**src/rtl/reg_file_param.sv**
```systemverilog
// Parametrised DEPTH x WIDTH register file with shared clear/load/dec/inc function code,
// per-register wrap/clamp event pulses, zero status and two combinational read ports.
// Optional same-cycle write-to-read forwarding is enabled by defining RF_BYPASS_EN.
module reg_file_param #(
    parameter int               WIDTH     = 8,
    parameter int               DEPTH     = 8,
    parameter int               SEL_W     = 3,
    parameter logic [WIDTH-1:0] RESET_VAL = '0,
    parameter bit               SAT       = 1'b0
) (
    input  logic             clk,
    input  logic             rst,
    input  logic [WIDTH-1:0] load,
    input  logic [1:0]       funsel,
    input  logic [DEPTH-1:0] rsel,
    input  logic [SEL_W-1:0] o1sel,
    input  logic [SEL_W-1:0] o2sel,
    output logic [WIDTH-1:0] o1,
    output logic [WIDTH-1:0] o2,
    output logic [DEPTH-1:0] zero,
    output logic [DEPTH-1:0] evt
);

    localparam logic [1:0] FN_CLR = 2'b00;
    localparam logic [1:0] FN_LD  = 2'b01;
    localparam logic [1:0] FN_DEC = 2'b10;
    localparam logic [1:0] FN_INC = 2'b11;

    logic [WIDTH-1:0] regs   [DEPTH];
    logic [WIDTH-1:0] nxt    [DEPTH];
    logic [WIDTH-1:0] rd_val [DEPTH];
    logic [DEPTH-1:0] hit;

    // Next value of one register under the shared function code, with wrap or clamp.
    function automatic logic [WIDTH-1:0] next_val(input logic [WIDTH-1:0] cur,
                                                  input logic [1:0]       fs,
                                                  input logic [WIDTH-1:0] ld);
        logic [WIDTH-1:0] res;
        case (fs)
            FN_CLR:  res = '0;
            FN_LD:   res = ld;
            FN_DEC:  res = (SAT && cur == '0) ? cur : cur - WIDTH'(1);
            default: res = (SAT && (&cur))    ? cur : cur + WIDTH'(1);
        endcase
        return res;
    endfunction

    // An event is the boundary crossing itself, whether it wrapped or was clamped.
    function automatic logic boundary_hit(input logic [WIDTH-1:0] cur,
                                          input logic [1:0]       fs);
        return (fs == FN_INC && (&cur)) || (fs == FN_DEC && cur == '0);
    endfunction

    always_comb begin
        hit = '0;
        for (int i = 0; i < DEPTH; i++) begin
            nxt[i] = next_val(regs[i], funsel, load);
            hit[i] = boundary_hit(regs[i], funsel);
        end
    end

    always_ff @(posedge clk) begin
        if (rst) begin
            for (int i = 0; i < DEPTH; i++) regs[i] <= RESET_VAL;
            evt <= '0;
        end else begin
            for (int i = 0; i < DEPTH; i++) begin
                if (rsel[i]) regs[i] <= nxt[i];
            end
            evt <= rsel & hit;
        end
    end

    always_comb begin
        for (int i = 0; i < DEPTH; i++) begin
            rd_val[i] = regs[i];
`ifdef RF_BYPASS_EN
            if (rsel[i] && !rst) rd_val[i] = nxt[i];
`endif
        end
    end

    // Selects at or beyond DEPTH match no register and read back as zero.
    always_comb begin
        o1   = '0;
        o2   = '0;
        zero = '0;
        for (int i = 0; i < DEPTH; i++) begin
            if (o1sel == SEL_W'(i)) o1 = rd_val[i];
            if (o2sel == SEL_W'(i)) o2 = rd_val[i];
            zero[i] = (regs[i] == '0);
        end
    end

endmodule

```
**config.mk**
```make
export PLATFORM = asap7
export DESIGN_NAME = reg_file_param
export DESIGN_NICKNAME = d
export VERILOG_FILES = /design/src/rtl/reg_file_param.sv
export SDC_FILE = /design/constraint.sdc
export NUM_CORES = 1
export LEC_CHECK = 0
export BUFFER_PORTS_ARGS = -buffer_cell BUFx3_ASAP7_75t_R
export CORE_ASPECT_RATIO = 0.5
export CORE_UTILIZATION = 63
export CORNER = BC
export CTS_BUF_LIST = BUFx4_ASAP7_75t_R
export DETAILED_ROUTE_END_ITERATION = 16
export PLACE_DENSITY_LB_ADDON = 0.15
export SETUP_SLACK_MARGIN = 15.0
export SLEW_MARGIN = 20
export SYNTH_ARGS = -nofsm -noshare
export SYNTH_HDL_FRONTEND = slang
export SYNTH_SLANG_ARGS = --single-unit
export TNS_END_PERCENT = 30
```
**constraint.sdc**
```tcl
# times in ps, capacitances in fF
create_clock -name clk -period 305 [get_ports clk]
set_input_delay 30.5 -clock clk [delete_from_list [all_inputs] [get_ports clk]]
set_output_delay 30.5 -clock clk [all_outputs]
set_load 2 [all_outputs]
```
Word level (Yosys, flattened, before mapping)

Memory sizes are Yosys's and may differ from the RTL's.
Cells that the tools add are included.

Bits in registers: 8
Bits in latches: 0
Bits in writable memories: 64
ROM bits: 0
Input bits: 26
Output and inout port bits: 32
Memories kept: 1

$add $sub $neg: 16
Multiply operators: 0
Divide/modulo/power cells: 0
Order comparisons: 0
Equality and inequality tests: 17
Shift operators: 0
Mux-type cells: 58
Bitwise logic cells: 9
Reductions and logical operators: 43

Memories:

| memory | depth | bits a word | read ports | clocked after Yosys merged registers in | write ports | line | source |
|---|---|---|---|---|---|---|---|
| regs   | 8     | 8           | 8          | 0                                       | 8           | 29   | `logic [WIDTH-1:0] regs [DEPTH];` |

Operator list:

| cell                                                               | count |
|---|---|
| 8-bit two-way mux                                                  | 24 |
| 8-bit case mux with 3 select lines                                 | 8 |
| 8-bit by 1-bit adder with 8-bit output, second input constant      | 8 |
| 8-bit logical NOT                                                  | 8 |
| 8-bit AND reduction                                                | 8 |
| 8-bit by 1-bit subtractor with 8-bit output, second input constant | 8 |
| 1-bit two-way mux                                                  | 26 |
| 3-bit == test, second input constant                               | 8 |
| 1-bit logical AND                                                  | 16 |
| 3-bit by 2-bit == test with 1-bit output, second input constant    | 4 |
| 8-bit AND                                                          | 1 |
| 1-bit logical OR                                                   | 8 |
| 1-bit bitwise OR                                                   | 8 |
| 3-bit by 1-bit == test with 1-bit output, second input constant    | 2 |
| 3-bit logical NOT                                                  | 2 |
| 2-bit == test, second input constant                               | 2 |
| 2-bit by 1-bit == test with 1-bit output, second input constant    | 1 |
| 2-bit logical NOT                                                  | 1 |

Logic depth before layout (Yosys ltp)

Gate-level depths: netlist of run 1.

Depth in word-level cells: 9
Depth in mapped cells: 12
Gate-level depth less buffers: 10

Worst setup path after synthesis of run 1

Ideal clock, no wire load.

Kind: input port to flip-flop
Start point: input port funsel[1]
End point: memory regs[1][6], in the netlist regs[0][14]
Setup time: 7.3 ps
Arrival: 271.5 ps
Data required time: 297.7 ps
Path slack: 26.3 ps
Stages: 12
Path through: BUFx4f > AND2x4 > INVx3 > BUFx6f > BUFx3 > FAx1 > INVx1 > OR3x1 > OR4x1 > AO21x1 > AO32x1 > AO22x2

RTL lines:

| element     | line | source |
|---|---|---|
| from (decl) | 14   | `input logic [1:0] funsel,` |
| to (decl)   | 29   |  |

==> flow_summary.yaml, run 1 <==
worst_setup_path:
  cp_slowest_stage_delay_ps: 72
  setup.worst_path.class: "reg -> out"
  crit_chain: "NOR2x1, AO21x1, AO32x1, AO21x1, AO21x1, BUFx3"
  slowest_stage: "DFFHQNx1"
  crit_top_cell: "AO21x1"
  start_kind: "register"
  cp_num_buf_inv: 1
  cp.arrival_ps: 233
  crit_path_max_fanout: 11
  end_kind: "output pin"
  cp.required_ps: 275
  cpLargestDelayFamily: "compound AO/OA/AOI/OAI gates"
grt:
  grt_pass1_wl_um: 4050
  grt_pass1_vias: 7291
  grt.total_usage_pct: 15.0
  globalRoute.totalOverflow: 0
  grt_start_max_net_pins: 53
sta:
  setup_tns_ps: 0
  slew_headroom_pct: 51.0
  skew_ps: 2.82
  timing.fmax_mhz: 3800
  hold_viol: 0
  rsz0062_at_grt: "false"
  slew_violations: 0
  setup-violations-final: 0
  worst_slew_pin_slew_ps: 157
  fin_crit_sh_pct: 86.3
  final.min_clock_period_ps: 263
routing:
  drtIter0Drc: 272
  wl_m2_um: 952
  firstDrtPassIters: 4
  wirelength_um: 2710
  num_vias: 8680
  ant_nets: 0
  routedWlPerCell_um: 2.98
  m3WireLength_um: 1260
  wl_m4_um: 444
  drc_errors: 0
  via_per_inst: 9.55
flow_run:
  drv_cap: 0
placed_design:
  io_buffers: 57
  gp_congestion: 0.626
  hpwl_um: 1930
power:
  p_switching_w: 0.000404
  power_frac_comb_pct: 38.5
  internal-power_w: 0.000702
  finalPower_w: 0.00111
  seq_power_share_pct: 41.2
  p_sw_share_pct: 36.5
  leakagePower_nw: 65.7
  p_clk_share_pct: 20.3
  p_per_area_mw_per_mm2: 10700
  ir_worst_vdd_v: 0.00361
clock_network:
  path_clk_slew_ps: 19
  clock-sinks: 72
  clock_latency_ps: 49
  htreeDepth: 3
  postCtsSetupRepairBufs: 0
  tritoncts: "built"
  numCtsBuffers: 9
  cts_max_path_buffers: 2
  root_buffer: "BUFx4"
  cts_resized: 0
synth:
  syn_area_per_cell_um2: 0.118
  ys_seq_area_share_pct: 20.8
  ys_types: 44
  synth_warnings: 1
  synth_cells: 852
  syn_nets: 886
  netlist_area_um2: 101
  ys_seq_elements: 72
cells_and_area:
  syn_to_final_growth_pct: 2.36
  drive_above_1_share_pct: 32.1
  antenna_cells: 0
  final_nets: 874
floorplanning:
  start_util_pct: 65.5
  core_um2: 154
  ios: 58
  placementRows: 32
  dieWidth_um: 19.9
  dieArea_um2: 218
  die_h_um: 10.9
run_status:
  status: "finished clean"
hold_path:
  hp-class: "in -> reg"
-- cells by family after synthesis --
group	synth area share [%]
AOI/OAI and AO/OA	35.5
and+or+nand+nor	22.5
buffers and inverters	10.8
DFF	20.8
xor gates and xnor gates	8.79
adders and majority gates	1.62
-- what timing repair did --
item | CTS | global route
endpoints found under the setup margin | 0 | 0
endpoints found under the hold margin | 1 | 0
hold buffers | 1 | 0
-- cell usage after synthesis, drive strengths merged --
cell | number | share of area [%]
AOI21 | 31 | 3.6
INV | 91 | 4.0
OR4 | 14 | 1.4
AO31 | 4 | 0.93
OA211 | 36 | 4.2
OR2 | 14 | 1.2
XNOR2 | 41 | 6.6
AO222 | 1 | 0.17
AO221 | 20 | 2.9
OR5 | 8 | 0.93
AND3 | 37 | 3.2
AND4 | 15 | 1.5
AO21 | 66 | 5.7
NAND2 | 47 | 4.1
AO22 | 7 | 0.93
OA21 | 19 | 1.9
AOI221 | 1 | 0.20
OA31 | 1 | 0.22
OR3 | 42 | 3.6
DFFHQN | 72 | 21
AOI211 | 10 | 1.7
OA222 | 11 | 1.9
AOI22 | 3 | 0.43
AND2 | 31 | 2.7
NAND3 | 1 | 0.16
OA22 | 13 | 1.9
AO32 | 15 | 1.7
OAI21 | 15 | 1.7
NOR2 | 23 | 2.0
FA | 8 | 1.6
XOR2 | 14 | 2.2
BUF | 91 | 6.8
OAI22 | 37 | 5.3
AND5 | 13 | 1.5
-- flip-flops by register name (all words and copies together), names as in the netlist --
register / cells
evt: 8
regs: 64
-- per-layer routing --
metal | GRT usage (%) | vias to the layer above | share of wire, %
M2 | 37.0 | 4675 | 35
M6 | 0 | 0 | 0
M3 | 28.0 | 878 | 46
M5 | 2.23 | 0 | 2.0
M4 | 5.63 | 85 | 16
M1 | - | 3042 | -
M7 | 0 | - | 0
-- power groups by stage --
stage	registers, W	clock network, W	logic, W
final	0.000456	0.000224	0.000426
after global routing	0.000457	0.000234	0.000439
after CTS	0.000453	0.000223	0.000422
after detailed placement	0.000466	0	0.000421
after global placement	0.000466	0	0.000418
after floorplan	0.000421	0	0.000401
-- worst paths after layout --
path | start | end | slack, ps | depth (start not counted)
setup / recovery | regs[0][24]$_SDFFCE_PN0P_ | o1[0] | 42 | 6
hold / removal | rsel[1] | regs[0][10]$_SDFFCE_PN0P_ | 3 | 2
setup reg to reg | regs[0][9]$_SDFFCE_PN0P_ | regs[0][14]$_SDFFCE_PN0P_ | 75 | 7
hold reg to reg | regs[0][21]$_SDFFCE_PN0P_ | regs[0][21]$_SDFFCE_PN0P_ | 49 | 1
-- layout by cell type, fill, tap and decap left out, types with 3 or more instances in the layout --
cell type and n:
AND3x1 37, AO31x2 4, OR2x2 14, AND5x1 13, AO22x1 6, OR3x1 42, DFFHQNx1 72, OA211x2 36
OA21x2 19, OA22x2 13, BUFx3 67, OAI21x1 15, OR4x1 14, AOI21x1 31, OA222x2 11, BUFx4 11
AO221x1 20, XNOR2x2 38, NOR2x1 23, XNOR2x1 3, AO21x1 66, INVx1 88, XOR2x2 14, INVx2 6
AND2x2 30, AND4x1 15, AOI211x1 10, AO32x1 15, FAx1 8, OR5x1 8, NAND2x1 46, AOI22x1 3
OAI22x1 37
-- cell type report --
type,instances,area [um^2]
multi-input cells,598,69.0
fillers,880,50.7
flip-flops and latches,72,21.0
repair buffers,68,5.93
inverters,91,4.05
well taps,64,1.87
clock buffers,11,1.12
clock inverters,5,0.292
-- stage by stage --
| stage | cell area, um^2 | util, % | setup slack (ps) | std cells | hold WS, ps |
|---|---|---|---|---|---|
| 2_1_floorplan | 101 | - | 26.3 | 852 | 38.5 |
| 3_3_place_gp | 102 | 66.1 | 46.5 | 892 | 47.7 |
| 3_5_place_dp | 102 | 66.1 | 43.8 | 892 | 48.2 |
| 4_1_cts | 103 | 67.0 | 44.9 | 909 | 1.99 |
| 5_1_grt | 103 | 67.0 | 36.6 | 909 | 0.583 |
| 6_report | 103 | 67.0 | 41.6 | 909 | 3.02 |
Note: power is estimated with default switching activity, not from simulation.
==> inputs of run 2 (changes only) <==
--- a/config.mk
+++ b/config.mk
@@ -11,7 +11,7 @@
 export CORNER = BC
 export CTS_BUF_LIST = BUFx4_ASAP7_75t_R
 export DETAILED_ROUTE_END_ITERATION = 16
-export PLACE_DENSITY_LB_ADDON = 0.15
+export PLACE_DENSITY = 0.85
 export SETUP_SLACK_MARGIN = 15.0
 export SLEW_MARGIN = 20
 export SYNTH_ARGS = -nofsm -noshare
==> flow_summary.yaml, run 2 (same netlist as run 1, synthesis figures left out) <==
worst_setup_path:
  end_kind: "output pin"
  crit_path_max_fanout: 7
  crit_top_cell: "AO21x1"
  start_kind: "register"
  crit_chain: "INVx1, OA21x2, AO32x1, AO21x1, AO21x1, BUFx3"
  cp.required_ps: 275
  slowest_stage: "DFFHQNx1"
  cp.arrival_ps: 233
  setup.worst_path.class: "reg -> out"
  cp_slowest_stage_delay_ps: 60
grt:
  grt.total_usage_pct: 14.6
  grt_pass1_wl_um: 3990
  grt_start_max_net_pins: 53
  grt_pass1_vias: 7419
  globalRoute.totalOverflow: 0
clock_network:
  cts_max_path_buffers: 2
  clock-sinks: 72
  root_buffer: "BUFx4"
  clock_latency_ps: 49
  numCtsBuffers: 9
  cts_resized: 0
  htreeDepth: 3
  tritoncts: "built"
  path_clk_slew_ps: 19
routing:
  drc_errors: 0
  wirelength_um: 2650
  drtIter0Drc: 424
  firstDrtPassIters: 6
  m3WireLength_um: 1260
  ant_nets: 0
  wl_m2_um: 829
  num_vias: 8597
  via_per_inst: 9.46
  wl_m4_um: 491
  routedWlPerCell_um: 2.92
sta:
  rsz0062_at_grt: "false"
  skew_ps: 3.21
  slew_headroom_pct: 56.1
  setup-violations-final: 0
  slew_violations: 0
  hold_viol: 0
  final.min_clock_period_ps: 264
  timing.fmax_mhz: 3790
  worst_slew_pin_slew_ps: 141
  fin_crit_sh_pct: 86.5
  setup_tns_ps: 0
placed_design:
  hpwl_um: 1910
  io_buffers: 57
  dp_cells: 892
  gp_congestion: 0.640
cells_and_area:
  largest_register: "regs"
  largest_reg_flops: 64
  instances_no_fill: 909
  layout_common_cells: "88 x INVx1, 72 x DFFHQNx1, 66 x AO21x1, 66 x BUFx3, 46 x NAND2x1"
  multi_input_area_um2: 69.0
  n_fill_cell: 797
  regArea_um2: 21.0
  reg_top3: "regs: 64 flops, evt: 8 flops"
  drive_above_1_share_pct: 32.1
  mostFrequentLayoutCell: "INVx1"
  syn_to_final_growth_pct: 2.41
  final_nets: 874
  antenna_cells: 0
floorplanning:
  ios: 58
  dieArea_um2: 218
  dieWidth_um: 19.9
  start_util_pct: 65.5
  placementRows: 32
  core_um2: 154
  die_h_um: 10.9
power:
  ir_worst_vdd_v: 0.00328
  leakagePower_nw: 65.8
  p_per_area_mw_per_mm2: 10700
run_status:
  status: "finished clean"
hold_path:
  hp-class: "in -> reg"
flow_run:
  drv_cap: 0
-- run 2: cell count changes in the layout (fill, tap and decap cells not counted) --
cell    change
INVx2       -2
BUFx3       -1
INVx3       +2
BUFx4       -2
INVx4       +2
BUFx6f      +1
-- run 2: routing by layer --
metal  part of all wire [%]  GRT usage [%]
M7                        0              0
M6                        0              0
M5                      2.8           2.81
M4                       19           5.12
M3                       47           28.7
M2                       31           34.2
-- run 2: through the flow --
step / instance area [um^2] / utilization (%) / power (W) / worst slack [ps] / hold WS [ps]
floorplan: 101 / - / 0.000821 / 26.3 / 38.5
global placement: 102 / 66.1 / 0.000881 / 48.7 / 48.8
detailed placement: 102 / 66.1 / 0.000886 / 44.9 / 48.6
CTS: 103 / 67.1 / 0.00110 / 42.4 / 3.45
global route: 103 / 67.1 / 0.00113 / 34.3 / 2.57
finish: 103 / 67.1 / 0.00111 / 41.3 / 4.34
-- run 2: path summary, 6_finish.rpt --
| check | start | to | slack [ps] | depth (start not counted) |
|---|---|---|---|---|
| max reg2reg | regs[0][9]$_SDFFCE_PN0P_ | regs[0][14]$_SDFFCE_PN0P_ | 75 | 7 |
| min | rsel[1] | regs[0][10]$_SDFFCE_PN0P_ | 4 | 2 |
| max | regs[0][0]$_SDFFCE_PN0P_ | o1[0] | 41 | 6 |
| min reg2reg | regs[0][38]$_SDFFCE_PN0P_ | regs[0][38]$_SDFFCE_PN0P_ | 50 | 1 |
-- run 2: power breakdown --
group	leakage [nW]	switching, W	internal [W]
Combinational	53.0	0.000201	0.000224
Sequential	11.7	0.0000688	0.000386
Clock	1.01	0.000146	0.0000812
Total	65.8	0.000416	0.000692
-- run 2: final cells by class --
class	count	area share, %
clock buffer	9	0.889
sequential	72	20.3
inverter	91	3.92
multi-input combinational	598	66.8
clock inverter	7	0.480
tap	64	1.81
timing repair buffer	68	5.80
-- run 2: critical path: cells and delay by family (launching register included) --
family          cells  cell delay [ps]
compound gates      4               77
buf+inv             2               45
flops               1               60
-- run 2: what timing repair did --
| action | in CTS | in global routing |
|---|---|---|
| hold buffers | 1 | 0 |
| endpoints found under the hold margin | 1 | 0 |
| setup buffers | 0 | 0 |
==> inputs of run 3 (changes only) <==
==> constraint.sdc (replaced) <==
# times in ps, capacitances in fF
create_clock -name clk -period 305 [get_ports clk]
set_input_delay 15.25 -clock clk [delete_from_list [all_inputs] [get_ports clk]]
set_output_delay 15.25 -clock clk [all_outputs]
set_load 2 [all_outputs]
==> flow_summary.yaml, run 3 (same netlist as run 1, synthesis figures left out) <==
cells_and_area:
  fin_area_um2: 104
  reg_top3: "regs: 64 flops, evt: 8 flops"
  layout_common_cells: "88 x INVx1, 72 x DFFHQNx1, 67 x BUFx3"
  final_core_util_pct: 67.8
  largest_reg_flops: 64
  drive_above_1_share_pct: 33.3
  final_nets: 890
  mostFrequentLayoutCell: "INVx1"
  antenna_cells: 0
  largest_register: "regs"
  syn_to_final_growth_pct: 3.45
sta:
  layout_setup_ws_ps: 56.8
  hold_viol: 0
  final.min_clock_period_ps: 248
  setup-violations-final: 0
  slew_violations: 0
  skew_ps: 3.24
  timing.fmax_mhz: 4030
  setup_tns_ps: 0
  fin_crit_sh_pct: 81.4
  rsz0062_at_grt: "false"
  worst_slew_pin_slew_ps: 146
  slew_headroom_pct: 54.2
clock_network:
  cts_max_path_buffers: 2
  root_buffer: "BUFx4"
  path_clk_slew_ps: 18
  htreeDepth: 3
  clock_latency_ps: 50
  tritoncts: "built"
  numCtsBuffers: 9
  clock-sinks: 72
worst_setup_path:
  slowest_stage: "DFFHQNx1"
  crit_path_max_fanout: 7
  timing.rr.start: "regs[0][57]$_SDFFCE_PP0P_"
  rrSetupSlack_ps: 73
  crit_top_cell: "AO21x1"
  cp.required_ps: 290
  setup.worst_path.class: "reg -> out"
  crit_chain: "INVx1, OA21x2, AO32x1, AO21x1, AO21x1, BUFx3"
  cp.arrival_ps: 233
  cp_slowest_stage_delay_ps: 61
  start_kind: "register"
  startpoint: "regs[0][0]$_SDFFCE_PN0P_"
  end_kind: "output pin"
power:
  finalPower_w: 0.00111
  internal-power_w: 0.000694
  p_sw_share_pct: 37.3
  seq_power_share_pct: 41.0
  p_clk_share_pct: 20.0
  leakagePower_nw: 66.4
  p_per_area_mw_per_mm2: 10600
  ir_worst_vdd_v: 0.00339
  p_switching_w: 0.000412
  power_frac_comb_pct: 39.0
floorplanning:
  ios: 58
  dieWidth_um: 19.9
  core_um2: 154
  die_h_um: 10.9
  placementRows: 32
  start_util_pct: 65.5
  dieArea_um2: 218
hold_path:
  holdCritStartpoint: "rst"
  hp-class: "in -> reg"
routing:
  num_vias: 8809
  routedWlPerCell_um: 2.87
  drtIter0Drc: 313
  firstDrtPassIters: 4
  drc_errors: 0
  ant_nets: 0
  wirelength_um: 2650
  via_per_inst: 9.53
placed_design:
  hpwl_um: 1890
  placed_area_um2: 102
  io_buffers: 57
  dp_slack_ps: 61.9
  gp_congestion: 0.637
grt:
  grt_start_max_net_pins: 53
  grt_pass1_wl_um: 4020
  grt.total_usage_pct: 14.7
  grt_pass1_vias: 7439
  globalRoute.totalOverflow: 0
flow_run:
  drv_cap: 0
run_status:
  status: "finished clean"
run 3: final timing paths:
| check | endpoint | cells after the start |
|---|---|---|
| worst max register to register | regs[0][62]$_SDFFCE_PP0P_ | 6 |
| worst max-delay path | o1[0] | 6 |
| worst min-delay path | regs[0][62]$_SDFFCE_PP0P_ | 3 |
| worst min register to register | regs[0][38]$_SDFFCE_PN0P_ | 1 |
run 3: stage by stage:
step                hold WS [ps]  std cells
floorplan                   23.2        852
global placement            37.3        892
detailed placement          37.2        892
CTS                       0.0914        923
global route              0.0666        924
finish                      1.76        924
run 3: what timing repair did:
item,4_1_cts,5_1_grt
hold buffers,16,1
hold endpoints to repair,66,2
setup buffers,0,0
gates resized for setup,0,0
run 3: power groups by stage:
| stage | combinational [W] | sequential, W | clock (W) |
|---|---|---|---|
| final | 0.000431 | 0.000454 | 0.000221 |
| after detailed placement | 0.000420 | 0.000465 | 0 |
| after floorplan | 0.000401 | 0.000421 | 0 |
| after CTS | 0.000426 | 0.000452 | 0.000220 |
| after global placement | 0.000417 | 0.000464 | 0 |
| after global routing | 0.000444 | 0.000455 | 0.000231 |
run 3: critical path: cells and delay by family (launching register included):
family	cells	cell delay, ps
flops	1	61
buf+inv	2	45
compound gates	4	76
run 3: final cells by class:
class                           instances  area [um^2]
Clock buffer                            9        0.919
Fill cell                             778         49.6
Timing Repair Buffer                   84         7.10
Sequential cell                        72         21.0
Tap cell                               64         1.87
Clock inverter                          6        0.437
Multi-Input combinational cell        598         69.0
Inverter                               91         4.05
run 3: layer usage:
layer / wire (um) / vias to the layer above / share of wire (%) / GRT usage, %
M3: 1240 / 1017 / 47 / 27.9
M2: 872 / 4609 / 33 / 35.8
M6: 3 / 2 / 0.11 / 0
M1: - / 3074 / - / -
M4: 462 / 103 / 17 / 4.98
M5: 67 / 4 / 2.5 / 2.69
M7: 0 / - / 0 / 0
